The PDK used here is IHP SG13G2 with a modified .lib file: the timing, capacitance and power values were changed, while the .lef, .gds and wire RC files are unchanged. All results below are for the modified .lib, and differ from what the original PDK gives.

`src/rtl/ctrl_exec_wb.sv`:
```
// rtl/ctrl_exec_wb.sv - execute/write-back end of the control bus: PC, register write port, redirects, multiplier sequencing
module ctrl_exec_wb #(
    parameter int PC_W        = 12,
    parameter int MUL_TIMEOUT = 16
) (
    input  logic            clk,
    input  logic            rst,
    input  logic            valid_in,
    input  logic [15:0]     ctrl_in,
    input  logic [11:0]     regs_in,
    input  logic [15:0]     alu_result,
    input  logic            alu_zero,
    input  logic [15:0]     mul_result,
    input  logic            mul_done,
    output logic [PC_W-1:0] pc,
    output logic            reg_we,
    output logic [3:0]      reg_waddr,
    output logic [15:0]     reg_wdata,
    output logic            mul_start,
    output logic            stall,
    output logic            flush,
    output logic            err
);

    localparam int CNT_W = $clog2(MUL_TIMEOUT + 1);

    typedef enum logic [1:0] {S_IDLE, S_MUL_WAIT, S_MUL_WB} state_t;

    state_t           r_state;
    logic [PC_W-1:0]  r_pc;
    logic             r_reg_we;
    logic [3:0]       r_reg_waddr;
    logic [15:0]      r_reg_wdata;
    logic             r_mul_start;
    logic             r_stall;
    logic             r_flush;
    logic             r_err;
    logic [CNT_W-1:0] r_cnt;
    logic [3:0]       r_mul_dest;
    logic             r_mul_we;
    logic [15:0]      r_prod;

    logic             w_esc_cond;
    logic             w_esc_cp;
    logic [1:0]       w_fonte;
    logic             w_esc_reg;
    logic             w_mul;
    logic [PC_W-1:0]  w_pc_inc;
    logic [PC_W-1:0]  w_pc_br;
    logic [PC_W-1:0]  w_pc_jmp;
    logic             w_unused;

    assign w_esc_cond = ctrl_in[0];
    assign w_esc_cp   = ctrl_in[1];
    assign w_fonte    = ctrl_in[7:6];
    assign w_esc_reg  = ctrl_in[8];
    assign w_mul      = ctrl_in[10];
    assign w_pc_inc   = r_pc + PC_W'(1);
    assign w_pc_br    = r_pc + PC_W'($signed(regs_in[11:8]));
    assign w_pc_jmp   = PC_W'(regs_in);
    assign w_unused   = ^{ctrl_in[15:11], ctrl_in[9], ctrl_in[5:2]};

    always_ff @(posedge clk or posedge rst) begin
        if (rst) begin
            r_state     <= S_IDLE;
            r_pc        <= '0;
            r_reg_we    <= 1'b0;
            r_reg_waddr <= '0;
            r_reg_wdata <= '0;
            r_mul_start <= 1'b0;
            r_stall     <= 1'b0;
            r_flush     <= 1'b0;
            r_err       <= 1'b0;
            r_cnt       <= '0;
            r_mul_dest  <= '0;
            r_mul_we    <= 1'b0;
            r_prod      <= '0;
        end else begin
            r_reg_we    <= 1'b0;
            r_flush     <= 1'b0;
            r_mul_start <= 1'b0;
            case (r_state)
                S_IDLE: begin
                    if (valid_in) begin
                        if (w_mul) begin
                            // Destination is captured here so the write-back does not depend on the producer holding regs_in.
                            r_mul_start <= 1'b1;
                            r_stall     <= 1'b1;
                            r_cnt       <= '0;
                            r_mul_dest  <= regs_in[11:8];
                            r_mul_we    <= w_esc_reg;
                            r_state     <= S_MUL_WAIT;
                        end else begin
                            r_reg_we    <= w_esc_reg && (w_fonte != 2'b01);
                            r_reg_waddr <= regs_in[11:8];
                            r_reg_wdata <= alu_result;
                            if (w_fonte == 2'b11)
                                r_err <= 1'b1;
                            if (w_esc_cp) begin
                                case (w_fonte)
                                    2'b10: begin
                                        r_pc    <= w_pc_jmp;
                                        r_flush <= 1'b1;
                                    end
                                    2'b01: begin
                                        if (w_esc_cond && alu_zero) begin
                                            r_pc    <= w_pc_br;
                                            r_flush <= 1'b1;
                                        end else begin
                                            r_pc <= w_pc_inc;
                                        end
                                    end
                                    default: r_pc <= w_pc_inc;
                                endcase
                            end
                        end
                    end
                end
                S_MUL_WAIT: begin
                    if (mul_done) begin
                        r_prod  <= mul_result;
                        r_state <= S_MUL_WB;
                    end else if (r_cnt == CNT_W'(MUL_TIMEOUT - 1)) begin
                        r_err   <= 1'b1;
                        r_pc    <= w_pc_inc;
                        r_stall <= 1'b0;
                        r_state <= S_IDLE;
                    end else begin
                        r_cnt <= r_cnt + CNT_W'(1);
                    end
                end
                S_MUL_WB: begin
                    r_reg_we    <= r_mul_we;
                    r_reg_waddr <= r_mul_dest;
                    r_reg_wdata <= r_prod;
                    r_pc        <= w_pc_inc;
                    r_stall     <= 1'b0;
                    r_state     <= S_IDLE;
                end
                default: r_state <= S_IDLE;
            endcase
        end
    end

    assign pc        = r_pc;
    assign reg_we    = r_reg_we;
    assign reg_waddr = r_reg_waddr;
    assign reg_wdata = r_reg_wdata;
    assign mul_start = r_mul_start;
    assign stall     = r_stall;
    assign flush     = r_flush;
    assign err       = r_err;

endmodule

```
`config.mk`:
```
export PLATFORM = ihp-sg13g2
export DESIGN_NAME = ctrl_exec_wb
export DESIGN_NICKNAME = d
export VERILOG_FILES = /design/src/rtl/ctrl_exec_wb.sv
export SDC_FILE = /design/constraint.sdc
export NUM_CORES = 1
export LEC_CHECK = 0
export BUFFER_PORTS_ARGS = -buffer_cell sg13g2_buf_2
export CAP_MARGIN = 20
export CORE_UTILIZATION = 35
export DETAILED_ROUTE_END_ITERATION = 8
export LIB_FILES = /design/modified/sg13g2_stdcell_typ_1p20V_25C.lib
export SLEW_MARGIN = 40
export SYNTH_ARGS = -nofsm -noshare
export SYNTH_HDL_FRONTEND = slang
export SYNTH_SLANG_ARGS = --single-unit
```
`constraint.sdc`:
```
create_clock -name clk -period 3.5 [get_ports clk]
set_clock_uncertainty 0.15 [all_clocks]
set_input_delay 0.525 -clock clk [delete_from_list [all_inputs] [get_ports clk]]
set_output_delay 0.525 -clock clk [all_outputs]
set_load 0.02 [all_outputs]
```
`ihp-sg13g2_excerpts/config.mk`:
```
# Some lines of ihp-sg13g2/config.mk
# The design's config.mk overrides what is set with ?=.
export DONT_USE_CELLS += \
sg13g2_lgcp_1 \
sg13g2_sighold \
sg13g2_slgcp_1 \
sg13g2_dfrbp_2
export IO_PLACER_V ?= Metal2
export IO_PLACER_H ?= Metal3
export MIN_ROUTING_LAYER    ?= Metal2
export MAX_ROUTING_LAYER    ?= Metal5
```
`ihp-sg13g2_excerpts/tech.lef`:
```
# Some lines of ihp-sg13g2/lef/sg13g2_tech.lef
LAYER Metal2
  TYPE ROUTING ;
  DIRECTION VERTICAL ;
  PITCH 0.48 ;
  WIDTH 0.20 ;
END Metal2
LAYER Metal3
  TYPE ROUTING ;
  DIRECTION HORIZONTAL ;
  PITCH 0.42 ;
  WIDTH 0.20 ;
END Metal3
LAYER Metal4
  TYPE ROUTING ;
  DIRECTION VERTICAL ;
  PITCH 0.48 ;
  WIDTH 0.20 ;
END Metal4
LAYER Metal5
  TYPE ROUTING ;
  DIRECTION HORIZONTAL ;
  PITCH 0.42 ;
  WIDTH 0.20 ;
END Metal5
# Some lines of ihp-sg13g2/lef/sg13g2_stdcell.lef
SITE CoreSite
  CLASS CORE ;
  SIZE 0.48 BY 3.78 ;
END CoreSite
```
`ihp-sg13g2_excerpts/setRC.tcl`:
```
# Some lines of ihp-sg13g2/setRC.tcl
# Resistance in kohm and capacitance in pF, per um of wire. Final timing uses extracted values instead.
set_layer_rc -layer Metal2 -resistance 2.53519E-03 -capacitance 1.69121E-04
set_layer_rc -layer Metal3 -resistance 1.54329E-03 -capacitance 1.82832E-04
set_layer_rc -layer Metal4 -resistance 6.31424E-04 -capacitance 1.66454E-04
set_layer_rc -layer Metal5 -resistance 6.84051E-04 -capacitance 8.57431E-05
set_wire_rc -signal -resistance 2.07259E-03 -capacitance 1.73072E-04
set_wire_rc -clock -resistance 2.48603E-03 -capacitance 1.44812E-04
```
`ihp-sg13g2_excerpts/modified/cells.lib`:
```
/* modified .lib: these are not the original PDK's values */
/* An excerpt, not the whole library; the values are the modified ones that the flow read. Cells:
   for some kinds of gate, the type with the most instances after synthesis (run 1). It also covers
   part of the worst setup path after synthesis (run 1). Delay tables are given for some arcs of
   that path, cut to the rows and columns near its slews and loads. Where several tables fit an
   arc's edges, the slowest sets its delay; tables that set no delay on this path are left out.
   Further tables are examples, with their first few index points only. Everything else is left out.
   */
/* /design/modified/sg13g2_stdcell_typ_1p20V_25C.lib (modified) */
library (sg13g2_stdcell_typ_1p20V_25C) {
  delay_model : table_lookup;
  capacitive_load_unit (1,pf);
  leakage_power_unit : "1pW";
  time_unit : "1ns";
  voltage_unit : "1V";
  nom_voltage : 1.2;
  power_lut_template (POWER_7x7ds1) {
    variable_1 : input_transition_time;
    variable_2 : total_output_net_capacitance;
  }
  lu_table_template (TIMING_DELAY_7x7ds1) {
    variable_1 : input_net_transition;
    variable_2 : total_output_net_capacitance;
  }
  power_lut_template (passive_POWER_7x1ds1) {
    variable_1 : input_transition_time;
  }
  cell (sg13g2_a21oi_1) {
    area : 9.072;
    cell_leakage_power : 130.504;
    pin (Y) {
      direction : "output";
      function : "!((A1*A2)+B1)";
      timing () {
        related_pin : "A2";
        timing_sense : negative_unate;
        timing_type : combinational;
        cell_rise (TIMING_DELAY_7x7ds1) {
          index_1 ("0.0186, 0.0966");
          index_2 ("0.001, 0.0234, 0.039");
          values ( \
            "0.0620884, 0.21069, 0.312782", \
            "0.0939307, 0.24819, 0.350441" \
          );
        }
      }
      timing () {
        related_pin : "B1";
        timing_sense : negative_unate;
        timing_type : combinational;
        when : "(A1 * !A2)";
        cell_fall (TIMING_DELAY_7x7ds1) {
          index_1 ("0.0186, 0.0966");
          index_2 ("0.001, 0.0234");
          values ( \
            "0.025155, 0.084019", \
            "0.0497748, 0.136191" \
          );
        }
      }
    }
    pin (A1) {
      direction : "input";
      capacitance : 0.00217002;
    }
    pin (A2) {
      direction : "input";
      capacitance : 0.00219563;
    }
    pin (B1) {
      direction : "input";
      capacitance : 0.00207237;
    }
  }
  cell (sg13g2_and2_1) {
    area : 9.072;
    cell_leakage_power : 140.362;
    pin (X) {
      direction : "output";
      function : "(A*B)";
      timing () {
        related_pin : "A";
        timing_sense : positive_unate;
        timing_type : combinational;
        cell_rise (TIMING_DELAY_7x7ds1) {
          index_1 ("0.0186, 0.0966, 0.174");
          index_2 ("0.001, 0.0234");
          values ( \
            "0.0404415, 0.0824", \
            "0.0600772, 0.102629", \
            "0.0729627, 0.116019" \
          );
        }
      }
    }
    pin (A) {
      direction : "input";
      capacitance : 0.00251713;
    }
    pin (B) {
      direction : "input";
      capacitance : 0.00251076;
    }
  }
  cell (sg13g2_buf_1) {
    area : 7.2576;
    cell_leakage_power : 88.2536;
    pin (X) {
      direction : "output";
      function : "A";
    }
    pin (A) {
      direction : "input";
      capacitance : 0.00181071;
    }
  }
  cell (sg13g2_buf_2) {
    area : 9.072;
    pin (X) {
      direction : "output";
      function : "A";
      timing () {
        related_pin : "A";
        timing_sense : positive_unate;
        timing_type : combinational;
        cell_fall (TIMING_DELAY_7x7ds1) {
          index_1 ("0.0186, 0.0966");
          index_2 ("0.001, 0.0468");
          values ( \
            "0.0402915, 0.0808949", \
            "0.0642369, 0.105698" \
          );
        }
      }
    }
    pin (A) {
      direction : "input";
      capacitance : 0.00209541;
    }
  }
  cell (sg13g2_dfrbpq_1) {
    area : 48.9888;
    cell_leakage_power : 382.887;
    pin (Q) {
      direction : "output";
      function : "IQ";
      timing () {
        related_pin : "CLK";
        timing_sense : non_unate;
        timing_type : rising_edge;
        cell_rise (TIMING_DELAY_7x7ds1) {
          index_1 ("0.0186, 0.0966");
          index_2 ("0.001, 0.0234, 0.039");
          values ( \
            "0.143807, 0.203832, 0.243682", \
            "0.178372, 0.238926, 0.278883" \
          );
        }
      }
    }
    pin (CLK) {
      direction : "input";
      capacitance : 0.00246502;
      internal_power () {
        rise_power (passive_POWER_7x1ds1) {
          index_1 ("0.0186, 0.0966");
          values ( \
            "0.00850604, 0.00820859" \
          );
        }
      }
    }
    pin (D) {
      direction : "input";
      capacitance : 0.00126346;
    }
    pin (RESET_B) {
      direction : "input";
      capacitance : 0.00452713;
    }
    ff (IQ,IQN) {
      clear : "RESET_B'";
      clocked_on : "CLK";
      next_state : "D";
    }
  }
  cell (sg13g2_inv_1) {
    area : 5.4432;
    cell_leakage_power : 61.1131;
    pin (Y) {
      direction : "output";
      function : "!(A)";
      timing () {
        related_pin : "A";
        timing_sense : negative_unate;
        timing_type : combinational;
        cell_rise (TIMING_DELAY_7x7ds1) {
          index_1 ("0.0186, 0.0966, 0.174");
          index_2 ("0.001, 0.0234");
          values ( \
            "0.0158348, 0.0653706", \
            "0.0306717, 0.0980818", \
            "0.0380837, 0.123993" \
          );
        }
      }
    }
    pin (A) {
      direction : "input";
      capacitance : 0.0030395;
    }
  }
  cell (sg13g2_mux2_1) {
    area : 18.144;
    cell_leakage_power : 342.411;
    pin (X) {
      direction : "output";
      function : "(!S*A0)+(S*A1)";
      timing () {
        related_pin : "A0";
        timing_sense : positive_unate;
        timing_type : combinational;
        cell_rise (TIMING_DELAY_7x7ds1) {
          index_1 ("0.0186, 0.0966");
          index_2 ("0.001, 0.0234, 0.039");
          values ( \
            "0.0606548, 0.114873, 0.148953", \
            "0.08792, 0.142394, 0.176548" \
          );
        }
      }
      internal_power () {
        related_pin : "S";
        rise_power (POWER_7x7ds1) {
          index_1 ("0.0186, 0.0966, 0.174");
          index_2 ("0.001, 0.0234");
          values ( \
            "0.00626297, 0.00652559", \
            "0.00619995, 0.00644924", \
            "0.00617842, 0.00637886" \
          );
        }
      }
    }
    pin (A0) {
      direction : "input";
      capacitance : 0.00258591;
    }
    pin (A1) {
      direction : "input";
      capacitance : 0.00268269;
    }
    pin (S) {
      direction : "input";
      capacitance : 0.00469679;
    }
  }
  cell (sg13g2_nand2_1) {
    area : 7.2576;
    cell_leakage_power : 69.0588;
    pin (Y) {
      direction : "output";
      function : "!(A*B)";
    }
    pin (A) {
      direction : "input";
      capacitance : 0.0023376;
    }
    pin (B) {
      direction : "input";
      capacitance : 0.00241228;
    }
  }
  cell (sg13g2_nand2b_2) {
    area : 14.5152;
    pin (Y) {
      direction : "output";
      function : "!(!A_N*B)";
      timing () {
        related_pin : "A_N";
        timing_sense : positive_unate;
        timing_type : combinational;
        cell_fall (TIMING_DELAY_7x7ds1) {
          index_1 ("0.0186, 0.0966, 0.174");
          index_2 ("0.001, 0.0468");
          values ( \
            "0.074108, 0.165645", \
            "0.107701, 0.199435", \
            "0.130714, 0.223578" \
          );
        }
      }
    }
    pin (A_N) {
      direction : "input";
      capacitance : 0.00178174;
    }
    pin (B) {
      direction : "input";
      capacitance : 0.00454868;
    }
  }
  cell (sg13g2_nor2_1) {
    area : 7.2576;
    cell_leakage_power : 64.6803;
    pin (Y) {
      direction : "output";
      function : "!(A+B)";
      timing () {
        related_pin : "A";
        timing_sense : negative_unate;
        timing_type : combinational;
        cell_rise (TIMING_DELAY_7x7ds1) {
          index_1 ("0.0186, 0.0966, 0.174");
          index_2 ("0.001, 0.0234, 0.039");
          values ( \
            "0.0419479, 0.172917, 0.262696", \
            "0.0656106, 0.20404, 0.294121", \
            "0.078468, 0.231196, 0.322426" \
          );
        }
      }
    }
    pin (A) {
      direction : "input";
      capacitance : 0.00261498;
    }
    pin (B) {
      direction : "input";
      capacitance : 0.00251039;
    }
  }
  cell (sg13g2_o21ai_1) {
    area : 9.072;
    cell_leakage_power : 105.111;
    pin (Y) {
      direction : "output";
      function : "!((A1+A2)*B1)";
      timing () {
        related_pin : "A2";
        timing_sense : negative_unate;
        timing_type : combinational;
        cell_fall (TIMING_DELAY_7x7ds1) {
          index_1 ("0.0186, 0.0966");
          index_2 ("0.001, 0.0234, 0.039");
          values ( \
            "0.0271325, 0.0922344, 0.136523", \
            "0.0431703, 0.116431, 0.161292" \
          );
        }
      }
      internal_power () {
        related_pin : "B1";
        rise_power (POWER_7x7ds1) {
          index_1 ("0.0186, 0.0966, 0.174");
          index_2 ("0.001, 0.0234");
          values ( \
            "0.00150174, 0.00195714", \
            "0.00136574, 0.00174785", \
            "0.00149723, 0.00161957" \
          );
        }
      }
    }
    pin (A1) {
      direction : "input";
      capacitance : 0.00340527;
    }
    pin (A2) {
      direction : "input";
      capacitance : 0.00337401;
    }
    pin (B1) {
      direction : "input";
      capacitance : 0.00324173;
    }
  }
  cell (sg13g2_or2_1) {
    area : 9.072;
    cell_leakage_power : 174.64;
    pin (X) {
      direction : "output";
      function : "(A+B)";
      timing () {
        related_pin : "B";
        timing_sense : positive_unate;
        timing_type : combinational;
        cell_fall (TIMING_DELAY_7x7ds1) {
          index_1 ("0.0186, 0.0966");
          index_2 ("0.001, 0.0234, 0.039");
          values ( \
            "0.0696732, 0.122144, 0.151187", \
            "0.0955614, 0.148733, 0.17804" \
          );
        }
      }
    }
    pin (A) {
      direction : "input";
      capacitance : 0.00241938;
    }
    pin (B) {
      direction : "input";
      capacitance : 0.00225118;
    }
  }
  cell (sg13g2_xnor2_1) {
    area : 14.5152;
    cell_leakage_power : 167.5;
    pin (Y) {
      direction : "output";
      function : "!(A^B)";
      timing () {
        related_pin : "A";
        timing_sense : non_unate;
        timing_type : combinational;
        cell_rise (TIMING_DELAY_7x7ds1) {
          index_1 ("0.0186, 0.0966, 0.174");
          index_2 ("0.001, 0.0234");
          values ( \
            "0.0326377, 0.111849", \
            "0.0491627, 0.13115", \
            "0.0594283, 0.14782" \
          );
        }
      }
    }
    pin (A) {
      direction : "input";
      capacitance : 0.00590288;
    }
    pin (B) {
      direction : "input";
      capacitance : 0.00534273;
    }
  }
}
```
The following results are with the modified .lib, not the original.
# Word level (Yosys, flattened, before mapping)
# Index checks and enable logic that the tools add are counted.
[totals] reg_bits=65 elab_cells=93
[classes] add_sub_neg=3 n_eq_ne=16 muxes=47 reduce_logical=14
[ops] operator="$mux 12" n=6
[ops] operator="$pmux 12 s3" n=1
[ops] operator="$mux 16" n=2
[ops] operator="$pmux 16 s2" n=1
[ops] operator="$pmux 12 s2" n=1
[ops] operator="$mux 5" n=4
[ops] operator="$mux 1" n=19
[ops] operator="$ne 2x2->1 const B" n=8
[ops] operator="$add 12x1->12 const B" n=1
[ops] operator="$add 12x12->12" n=1
[ops] operator="$reduce_and 6->1" n=2
[ops] operator="$pmux 5 s2" n=1
[ops] operator="$reduce_and 5->1" n=2
[ops] operator="$reduce_and 3->1" n=3
[ops] operator="$mux 2" n=4
[ops] operator="$mux 4" n=2
[ops] operator="$pmux 4 s2" n=1
[ops] operator="$eq 2x2->1 const B" n=3
[ops] operator="$pmux 1 s2" n=3
[ops] operator="$add 5x1->5 const B" n=1
[ops] operator="$eq 5x4->1 const B" n=1
[ops] operator="$eq 2x1->1 const B" n=2
[ops] operator="$pmux 2 s2" n=1
[ops] operator="$reduce_bool 2->1" n=2
[ops] operator="7 further kinds" n=8

# Longest topological paths before layout
# Gate-level depths: netlist (run 1).
[logic_depth] ltp_word=7 depth_mapped=10

# Worst setup path after synthesis (run 1)
# Ideal clock, no wire load.
[synth_timing] kind="input to register" startpoint="in ctrl_in[7]" endpoint="reg r_pc[7], in the netlist pc[7]" setup_time_ns=0.120 t_arrival_ns=1.323 setup_slack_ns=1.906 cell_stages=10 path_buffers=3 cell_sequence="buf_4 > nand2b_2 > or2_1 > buf_2 > a21oi_1 > buf_4 > o21ai_1 > a221oi_1 > a21o_1 > a21oi_1"
[synth_between] elab_chain_len=6
[synth_rtl] element="from (decl)" line_no="9" source="input logic [15:0] ctrl_in,"
[synth_rtl] element="$eq 2x1->1 / $eq 2x2->1 (equally long branches)" line_no="100" source="case (w_fonte)"
[synth_rtl] element="$pmux 12 s2 (*)" line_no="100"
[synth_rtl] element="$mux 12 (*)" line_no="99" source="if (w_esc_cp) begin"
[synth_rtl] element="$mux 12 (*)" line_no="85" source="if (w_mul) begin"
[synth_rtl] element="$mux 12 (*)" line_no="84" source="if (valid_in) begin"
[synth_rtl] element="$pmux 12 s3 (*)" line_no="82" source="case (r_state)"
[synth_rtl] element="to (signal assigned)" line_no="102" source="r_pc <= w_pc_jmp;"
[synth_rtl] element="to (signal assigned)" line_no="107" source="r_pc <= w_pc_br;"
[synth_rtl] element="to (signal assigned)" line_no="110" source="r_pc <= w_pc_inc;"
[synth_rtl] element="to (decl)" line_no="30" source="logic [PC_W-1:0] r_pc;"
# Every way passes the cells marked *; elsewhere a longest branch is shown, timed or not. The select of a mux whose other input is x is not followed.
# A chain may end at the register's enable or synchronous reset.

# Final worst setup path (run 1)
[layout_timing] startpoint="in valid_in" endpoint="reg r_pc[10], in the netlist pc[10]"
[layout_between] elab_chain_len=2
[layout_rtl] element="from (decl)" line_no="8" source="input logic valid_in,"
[layout_rtl] element="$ne 2x2->1 (no source line)"
[layout_rtl] element="$reduce_and 6->1 (no source line)"
# No other way between the ends.

# The excerpt's cells in the synthesized netlist (run 1)
[synth_cell_usage] lib_cell="mux2_1" n=69 area_um2=1251.9
[synth_cell_usage] lib_cell="dfrbpq_1" n=65 area_um2=3184.3
[synth_cell_usage] lib_cell="o21ai_1" n=35 area_um2=317.5
[synth_cell_usage] lib_cell="a21oi_1" n=26 area_um2=235.9
[synth_cell_usage] lib_cell="nor2_1" n=25 area_um2=181.4
[synth_cell_usage] lib_cell="buf_1" n=23 area_um2=166.9
[synth_cell_usage] lib_cell="nand2_1" n=23 area_um2=166.9
[synth_cell_usage] lib_cell="inv_1" n=17 area_um2=92.5
[synth_cell_usage] lib_cell="buf_2" n=15 area_um2=136.1
[synth_cell_usage] lib_cell="and2_1" n=11 area_um2=99.8
[synth_cell_usage] lib_cell="xnor2_1" n=9 area_um2=130.6
[synth_cell_usage] lib_cell="or2_1" n=7 area_um2=63.5
[synth_cell_usage] lib_cell="nand2b_2" n=1 area_um2=14.5
[synth_cell_usage] lib_cell="other types (19)" n=91 area_um2=1042.6
[synth_cell_usage] lib_cell="total" n=417 area_um2=7084.6

# Worst setup path after synthesis (run 1), arc by arc
# Ideal clock, no wire load.
[synth_path_start] kind="input to register" input_arrival_ns=0.5250
[synth_path_arcs] lib_cell="buf_4" arc="A->X" edges="fall->fall" input_transition_ns=0.0000 fanout=7 load_cap_pF=0.0157 arc_delay_ns=0.0420 out_arrival_ns=0.5670
[synth_path_arcs] lib_cell="nand2b_2" arc="A_N->Y" edges="fall->fall" input_transition_ns=0.0175 fanout=5 load_cap_pF=0.0138 arc_delay_ns=0.0993 out_arrival_ns=0.6663
[synth_path_arcs] lib_cell="or2_1" arc="B->X" edges="fall->fall" input_transition_ns=0.0511 fanout=1 load_cap_pF=0.0021 arc_delay_ns=0.0830 out_arrival_ns=0.7493
[synth_path_arcs] lib_cell="buf_2" arc="A->X" edges="fall->fall" input_transition_ns=0.0210 fanout=6 load_cap_pF=0.0152 arc_delay_ns=0.0536 out_arrival_ns=0.8029
[synth_path_arcs] lib_cell="a21oi_1" arc="A2->Y" edges="fall->rise" input_transition_ns=0.0240 fanout=1 load_cap_pF=0.0031 arc_delay_ns=0.0782 out_arrival_ns=0.8811
[synth_path_arcs] lib_cell="buf_4" arc="A->X" edges="rise->rise" input_transition_ns=0.0737 fanout=10 load_cap_pF=0.0315 arc_delay_ns=0.0828 out_arrival_ns=0.9639
[synth_path_arcs] lib_cell="o21ai_1" arc="A2->Y" edges="rise->fall" input_transition_ns=0.0329 fanout=1 load_cap_pF=0.0021 arc_delay_ns=0.0334 out_arrival_ns=0.9972
[synth_path_arcs] lib_cell="a221oi_1" arc="B1->Y" edges="fall->rise" input_transition_ns=0.0288 fanout=2 load_cap_pF=0.0042 arc_delay_ns=0.1443 out_arrival_ns=1.1415
[synth_path_arcs] lib_cell="a21o_1" arc="A2->X" edges="rise->rise" input_transition_ns=0.1386 fanout=1 load_cap_pF=0.0021 arc_delay_ns=0.1522 out_arrival_ns=1.2937
[synth_path_arcs] lib_cell="a21oi_1" arc="B1->Y" edges="rise->fall" input_transition_ns=0.0306 fanout=1 load_cap_pF=0.0013 arc_delay_ns=0.0297 out_arrival_ns=1.3234
[synth_path_end] t_arrival_ns=1.3234 t_required_ns=3.2295 setup_slack_ns=1.9061

The following results are with the modified .lib, not the original.
==> impl_metrics.yaml, run 1 <==
pwr:
  power_leakage_nw: 1040
  report.power.total_mw: 2.50
  peakVddDrop_v: 0.00596
  power.density_nw_per_um2: 285
worst_setup_path:
  critPathArrivalTime_ns: 1.81
  cp_max_fo: 8
  crit_type: "input port to flop"
  critical_path_required_ns: 3.40
  cp-end-kind: "flop"
  path_cells: "buf_2 -> nor2b_1 -> nand2_1 -> a22oi_1 -> buf_1 -> buf_1 -> o21ai_1 -> a21o_1 -> a21o_1"
  cp-start-kind: "input port"
  critPathSlowestCell: "a22oi_1"
  crit_path_max_incr_delay_ns: 0.38
die:
  num_tap_cells: 0
  ios: 102
  core_um2: 19800
  die_x_um: 177
  die-area_um2: 31400
  num_rows: 37
  die_y_um: 177
  start_util_pct: 35.8
run:
  cap_violations: 0
timing:
  drv_fanout: 1
  timing.fmax_mhz: 524
  hold_viol: 0
  tightest_slew_ns: 0.492
  rsz0062_at_grt: "false"
  setup_slack_ns: 1.59
  period_minus_slack_ns: 1.91
  slew_headroom_pct: 80.4
  drv_slew: 0
  fin_crit_sh_pct: 54.6
  setup_viol: 0
  tns_ns: 0
clock_tree:
  clock_latency_ns: 0.16
  clk_pin_slew_worst_paths_ns: 0.02
  ctsHoldBuffers: 0
  cts_tree: "built"
  cts_setup_buffers: 0
  cts_buffer_depth: 2
  cts_htree_levels: 4
  ctsResizeCount: 0
  cts_buffers: 17
  root_buffer: "buf_8"
  cts.sinks: 65
global_routing:
  grt_use_metal4_pct: 0.0864
  grt_first_pass_wirelength_um: 24400
  grt_pass1_vias: 3536
  grt_usage_pct: 6.89
  grt_max_degree: 17
  grt_util_metal2_pct: 17.3
  antenna_found_initial: 0
  metal3_usage_pct: 10.8
  top_usage_layer: "Metal2"
  grt_overflow: 0
status:
  violations: "fanout limit"
  outcome: "complete, but fails checks"
placed_design:
  dpl_cell_area_um2: 7780
  dp_cells: 497
  numPortBuffers: 91
  place_hpwl_um: 12100
  pre_cts_ws_ns: 1.45
  place.gp.congestion: 0.504
synth:
  synth.area.top_cells: "dfrbpq_1, mux2_1, o21ai_1, a21oi_1, a22oi_1"
  ys.flop_type: "dfrbpq_1"
  ys_seq_elements: 65
  synth-seq-area-share_pct: 44.9
  syn_area_um2: 7090
  syn_avg_cell_area_um2: 17.0
  synthCells: 417
  ys_warn_count: 1
  synth_cell_types: 32
  synth_top_cell_area_share_pct: 44.9
  synth_nets: 482
  yosysTopAreaCell: "dfrbpq_1"
route:
  drt_first_iter_violations: 240
  drt_first_pass_iters: 4
  routed_wirelength_um: 15600
  postRouteAntennaNets: 0
  vias: 3399
  routed_via_density: 6.43
  drc_errors: 0
  avgRoutedWirePerCell_um: 29.4
cells_and_area:
  stdcell_count: 529
  final_cell_mix: "buf_2, mux2_1, dfrbpq_1"
  nNetsFinal: 581
  layout-drive-gt1-share_pct: 25.0
  nFillCells: 1198
  syn2layout_area_growth_pct: 23.5
  num_antenna_cells: 0
  layout_commonest_cell: "buf_2"
  stdcell_area_um2: 8750
min_path:
  hold_class: "flop to flop"
[synth_stat cells, types with 2 or more instances]
master,instances
nor4_1,2
mux2_1,69
buf_2,15
nand4_1,9
or2_1,7
a22oi_1,17
buf_1,23
a21oi_1,26
nor2b_2,2
and2_1,11
nor2_1,25
a221oi_1,6
a21oi_2,2
nor3_1,7
xnor2_1,9
buf_4,3
nand3_1,7
nand2_1,23
a21o_1,10
nor2_2,2
nand2b_1,5
inv_1,17
dfrbpq_1,65
o21ai_1,35
xor2_1,4
nor2b_1,7
nand3b_1,4
[path summary, 6_finish.rpt]
path	startpoint	to	slack, ns	cells past startpoint
min reg2reg	err	err	0.11	1
max in group asynchronous	rst	r_prod[9]	2.19	6
min in group asynchronous	rst	reg_wdata[12]	0.44	2
max	valid_in	pc[10]	1.59	9
min	err	err	0.11	1
max reg2reg	r_cnt[3]	pc[10]	1.80	8
[metal layers]
metal | wire length [um] | vias to the layer above | part of all wire (%)
Metal1 | - | 1725 | -
Metal2 | 8330 | 1588 | 54
Metal3 | 6830 | 83 | 44
Metal4 | 386 | 3 | 2.5
Metal5 | 24 | - | 0.15
[worst max-delay path: cells and delay by family]
kind,cells,cell delay [ns]
buffers and inverters,3,0.31
AND/OR/NAND/NOR,2,0.32
AO/OA/AOI/OAI,4,0.66
[state kept, by name (all words and copies together), names as in the netlist]
signal      count
r_mul_we        1
flush           1
reg_waddr       4
r_mul_dest      4
stall           1
r_state         2
pc             12
mul_start       1
r_cnt           5
err             1
r_prod         16
reg_wdata      16
reg_we          1
[stage by stage]
step | hold slack, ns | utilization, %
6_report | 0.112 | 44.2
5_1_grt | 0.126 | 44.2
3_3_place_gp | 0.108 | 39.3
4_1_cts | 0.117 | 44.2
2_1_floorplan | 0.0950 | -
3_5_place_dp | 0.113 | 39.3
[cell families (layout without fill, tap and decap cells)]
group           after synthesis  count (layout)  share of synthesized area [%]
simple gates                116             116                           14.7
compound gates               96              96                           13.8
mux                          69              69                           17.7
flops                        65              65                           44.9
buf+inv                      58             170                           6.20
xor+xnor                     13              13                           2.66
[power breakdown]
group | switching (mW) | internal, mW | total, mW
clock network | 0.248 | 0.540 | 0.788
logic | 0.358 | 0.240 | 0.598
registers | 0.109 | 1.00 | 1.11
[cell type report]
cell class / instances / area, um2 / share of cell area, %
sequential: 65 / 3180 / 36.4
multi-input combinational: 294 / 3460 / 39.6
clock buffer: 32 / 967 / 11.1
inverter: 17 / 92.5 / 1.06
timing repair buffer: 121 / 1040 / 11.9
(Power assumes the default switching activity.)
==> run 2, diff against run 1 <==
==> constraint.sdc (replaced) <==
create_clock -name clk -period 1.9 [get_ports clk]
set_clock_uncertainty 0.15 [all_clocks]
set_input_delay 0.285 -clock clk [delete_from_list [all_inputs] [get_ports clk]]
set_output_delay 0.285 -clock clk [all_outputs]
set_load 0.02 [all_outputs]
The following results are with the modified .lib, not the original.
==> impl_metrics.yaml, run 2 (synthesis gave the netlist of run 1 again) <==
timing:
  rsz0062_at_grt: "false"
  hold_viol: 0
  fin_crit_sh_pct: 81.1
  whs_ns: 0.115
  tns_ns: 0
  drv_fanout: 1
  slew_headroom_pct: 88.1
  tightest_slew_ns: 0.298
  drv_slew: 0
  setup_viol: 0
  period_minus_slack_ns: 1.54
  timing.fmax_mhz: 649
worst_setup_path:
  critical_path_required_ns: 1.78
  critPathSlowestCell: "o21ai_1"
  reg2regPathDepth: 8
  cp-start-kind: "flop"
  critPathArrivalTime_ns: 1.42
  cp-end-kind: "flop"
  crit_end: "pc[11]"
  crit_path_max_incr_delay_ns: 0.19
  regToRegStartpoint: "pc[0]"
  crit_type: "flop to flop"
  r2r-end: "pc[11]"
  rrSetupSlack_ns: 0.36
  path_cells: "buf_1 -> a22oi_1 -> o21ai_1 -> a21oi_1 -> a21oi_1 -> a21o_1 -> o21ai_1 -> a221oi_1"
  cp-startpoint: "pc[0]"
  cp_max_fo: 7
clock_tree:
  cts_setup_buffers: 0
  cts_buffer_depth: 2
  cts_tree: "built"
  root_buffer: "buf_8"
  ctsResizeCount: 0
  clock_latency_ns: 0.17
  ctsHoldBuffers: 0
  cts_htree_levels: 4
  cts.sinks: 65
  cts_buffers: 17
  clk_pin_slew_worst_paths_ns: 0.02
route:
  drc_errors: 0
  routed_via_density: 6.23
  wl_metal3_um: 6770
  drt_first_pass_iters: 4
  vias: 3331
  wl_metal4_um: 348
  postRouteAntennaNets: 0
  routed_wirelength_um: 15300
  avgRoutedWirePerCell_um: 28.5
  wl_metal2_um: 8140
  drt_first_iter_violations: 214
global_routing:
  grt_max_degree: 17
  grt_overflow: 0
  grt_first_pass_wirelength_um: 23700
  grt_pass1_vias: 3549
  grt_usage_pct: 6.69
  antenna_found_initial: 0
status:
  violations: "fanout limit"
  outcome: "complete, but fails checks"
cells_and_area:
  final_cell_mix: "buf_2, mux2_1, dfrbpq_1"
  layout_commonest_cell: "buf_2"
  layout-drive-gt1-share_pct: 25.0
  nFillCells: 1193
  nNetsFinal: 587
  num_antenna_cells: 0
  syn2layout_area_growth_pct: 24.1
  fin_util_pct: 44.4
  stdcell_area_um2: 8800
die:
  start_util_pct: 35.8
  die_y_um: 177
  die-area_um2: 31400
  num_rows: 37
  num_tap_cells: 0
  ios: 102
  core_um2: 19800
  die_x_um: 177
pwr:
  peakVddDrop_v: 0.00591
  power_leakage_nw: 1040
  report.power.total_mw: 4.61
  power.density_nw_per_um2: 524
placed_design:
  place_hpwl_um: 11900
  place.gp.congestion: 0.502
  dpl_cell_area_um2: 7830
  numPortBuffers: 91
run:
  cap_violations: 0
min_path:
  hp-start: "mul_result[5]"
  hold_class: "input port to flop"
[run 2: cell types whose count changed in the layout (fill, tap and decap cells not counted)]
cell   change
buf_1      +4
buf_2      +2
[run 2: cell type report]
type                            count  area [um2]  area share, %
Timing Repair Buffer              127        1090           12.4
Clock buffer                       32         967           11.0
Sequential cell                    65        3180           36.2
Inverter                           17        92.5           1.05
Multi-Input combinational cell    294        3460           39.4
[run 2: report_power, final]
group / internal [mW] / total, mW / switching, mW
sequential: 1.84 / 2.04 / 0.199
clock: 0.995 / 1.47 / 0.475
combinational: 0.445 / 1.10 / 0.652
[run 2: how the worst min path moves through the flow]
stage | to | slack [ns] | cells past startpoint
global route | r_prod[5] | 0.09 | 2
floorplan | r_cnt[1] | 0.1 | 2
detailed placement | pc[0] | 0.11 | 2
global placement | pc[0] | 0.10 | 2
CTS | r_prod[5] | 0.10 | 2
finish | r_prod[5] | 0.11 | 2
[run 2: critical path, delay by kind of cell (launching register included)]
kind / cells / cell delay (ns)
compound gates: 7 / 0.97
flops: 1 / 0.18
buf+inv: 1 / 0.11
[run 2: per-layer routing]
metal   track usage (%)  up-vias  share of wire [%]
Metal4                0        0                2.3
Metal5                0        -                  0
Metal3             10.6       62                 44
Metal1                -     1734                  -
Metal2             16.8     1535                 53
[run 2: per-stage QoR]
stage / instances / setup WS, ns
after floorplan: 417 / 0.510
after global placement: 503 / 0.267
after detailed placement: 503 / 0.270
after CTS: 535 / 0.397
after global routing: 535 / 0.271
final: 535 / 0.360
==> run 3, diff against run 2 <==
--- a/config.mk
+++ b/config.mk
@@ -5,6 +5,7 @@
 export SDC_FILE = /design/constraint.sdc
 export NUM_CORES = 1
 export LEC_CHECK = 0
+export ABC_AREA = 1
 export BUFFER_PORTS_ARGS = -buffer_cell sg13g2_buf_2
 export CAP_MARGIN = 20
 export CORE_UTILIZATION = 35
==> constraint.sdc (replaced) <==
create_clock -name clk -period 1.62 [get_ports clk]
set_clock_uncertainty 0.15 [all_clocks]
set_input_delay 0.243 -clock clk [delete_from_list [all_inputs] [get_ports clk]]
set_output_delay 0.243 -clock clk [all_outputs]
set_load 0.02 [all_outputs]
The following results are with the modified .lib, not the original.
==> impl_metrics.yaml, run 3 <==
timing:
  period_minus_slack_ns: 1.49
  setup_viol: 0
  slew_headroom_pct: 90.7
  tightest_slew_ns: 0.232
  fin_crit_sh_pct: 91.9
  hold_viol: 0
  whs_ns: 0.0527
  rsz0062_at_grt: "false"
  tns_ns: 0
  timing.fmax_mhz: 672
  drv_fanout: 1
  drv_slew: 0
synth:
  ys_seq_elements: 65
  synth_comb_area_leader: "simple AND/OR/NAND/NOR gates"
  synth.mux.area_fraction_pct: 0.268
  ys.flop_type: "dfrbpq_1"
  synth.area.top_cells: "dfrbpq_1, o21ai_1, nand2_1, a21oi_1, nor2_1"
  synth_nets: 539
  yosysTopAreaCell: "dfrbpq_1"
  syn_area_um2: 6760
  synth-compound-area-share_pct: 17.2
  ys_warn_count: 1
  synth-seq-area-share_pct: 47.1
  synthCells: 474
  synthSimpleGateAreaFrac_pct: 21.3
  synth_cell_types: 29
  syn_avg_cell_area_um2: 14.3
  synth_top_cell_area_share_pct: 47.1
  synthTopCellsByCount: "nand2_1, dfrbpq_1, o21ai_1"
  synth.most_common_cell: "nand2_1"
  synth_xor_area_share_pct: 4.72
clock_tree:
  cts_tree: "built"
  cts_setup_buffers: 0
  ctsResizeCount: 0
  cts_htree_levels: 4
  cts_buffer_depth: 2
  cts_buffers: 17
  clk_pin_slew_worst_paths_ns: 0.02
  clock_latency_ns: 0.17
  root_buffer: "buf_8"
  ctsHoldBuffers: 0
  cts.sinks: 65
die:
  die-area_um2: 30300
  die_y_um: 174
  ios: 102
  num_tap_cells: 0
  core_um2: 18900
  num_rows: 36
  die_x_um: 174
  start_util_pct: 35.8
global_routing:
  grt_usage_pct: 6.55
  antenna_found_initial: 0
  grt_first_pass_wirelength_um: 22800
  grt_overflow: 0
  grt_max_degree: 17
  grt_pass1_vias: 3554
route:
  postRouteAntennaNets: 0
  drt_first_pass_iters: 4
  drc_errors: 0
  drt_first_iter_violations: 188
  vias: 3481
  routed_via_density: 5.70
  avgRoutedWirePerCell_um: 23.2
  routed_wirelength_um: 14200
min_path:
  hold_class: "input port to flop"
  whs_path_depth: 3
pwr:
  peakVddDrop_v: 0.0137
  power.density_nw_per_um2: 751
  report.power.total_mw: 6.41
  power_leakage_nw: 950
placed_design:
  place_hpwl_um: 11300
  numPortBuffers: 91
  place.gp.congestion: 0.550
cells_and_area:
  nFillCells: 1189
  syn2layout_area_growth_pct: 26.1
  layout_commonest_cell: "buf_2"
  nNetsFinal: 663
  layout-drive-gt1-share_pct: 24.1
  final_cell_mix: "buf_2, nand2_1, o21ai_1, dfrbpq_1, inv_1"
  num_antenna_cells: 0
status:
  violations: "fanout limit"
  outcome: "complete, but fails checks"
worst_setup_path:
  reg2regPathDepth: 15
  cp_max_fo: 5
  cp-end-kind: "flop"
  cp-start-kind: "flop"
  critPathArrivalTime_ns: 1.40
  critical_path_required_ns: 1.53
  crit_type: "flop to flop"
run:
  cap_violations: 0
run 3: routing by layer:
metal	wire [um]	global-route usage (%)	up-vias	part of all wire [%]
Metal1	-	-	1849	-
Metal2	7040	15.8	1564	50
Metal5	8	0	-	0.056
Metal4	388	0.0597	2	2.7
Metal3	6760	10.9	66	48
run 3: logic make-up after synthesis:
family / count (synthesis)
AOI/OAI and AO/OA: 123
xor gates and xnor gates: 22
buffers and inverters: 85
DFF: 65
muxes: 1
and+or+nand+nor: 178
run 3: worst paths after layout:
kind	end	start	slack (ns)
max	pc[11]	pc[1]	0.13
min	r_prod[12]	mul_result[12]	0.05
max reg2reg	pc[11]	pc[1]	0.13
min reg2reg	r_cnt[4]	r_cnt[4]	0.09
max in group asynchronous	r_prod[1]	rst	0.85
min in group asynchronous	r_mul_dest[3]	rst	0.27
run 3: cell type report:
class                           instances  area, um2  share of cell area [%]
Clock buffer                           32        967                    11.3
Timing Repair Buffer                  128       1090                    12.8
Multi-Input combinational cell        324       2940                    34.5
Inverter                               62        343                    4.02
Sequential cell                        65       3180                    37.3
run 3: power breakdown:
part / internal [mW] / switching (mW) / total [mW]
registers: 2.42 / 0.263 / 2.68
clock network: 1.17 / 0.537 / 1.70
logic: 0.680 / 1.34 / 2.02
total: 4.27 / 2.14 / 6.41
run 3: through the flow:
stage	utilization (%)	cell area (um2)	std cells	worst slack, ns
6_report	45.2	8530	611	0.131
5_1_grt	45.2	8530	611	0.0377
4_1_cts	45.2	8530	611	0.154
3_5_place_dp	40.0	7560	579	0.114
3_3_place_gp	40.0	7560	579	0.135
2_1_floorplan	-	6760	474	0.254
run 3: critical path: stages, from the launching register on:
cell,delay (ns)
dfrbpq_1,0.22
nand2_2,0.09
nor3_2,0.12
nand2_2,0.09
nor2_2,0.07
nand2_2,0.07
nor2_2,0.08
nand2_2,0.07
nor2_2,0.08
nand2_2,0.05
xnor2_1,0.06
a22oi_1,0.09
nand2_1,0.06
nand2_1,0.04
nand2_2,0.03
and2_1,0.04
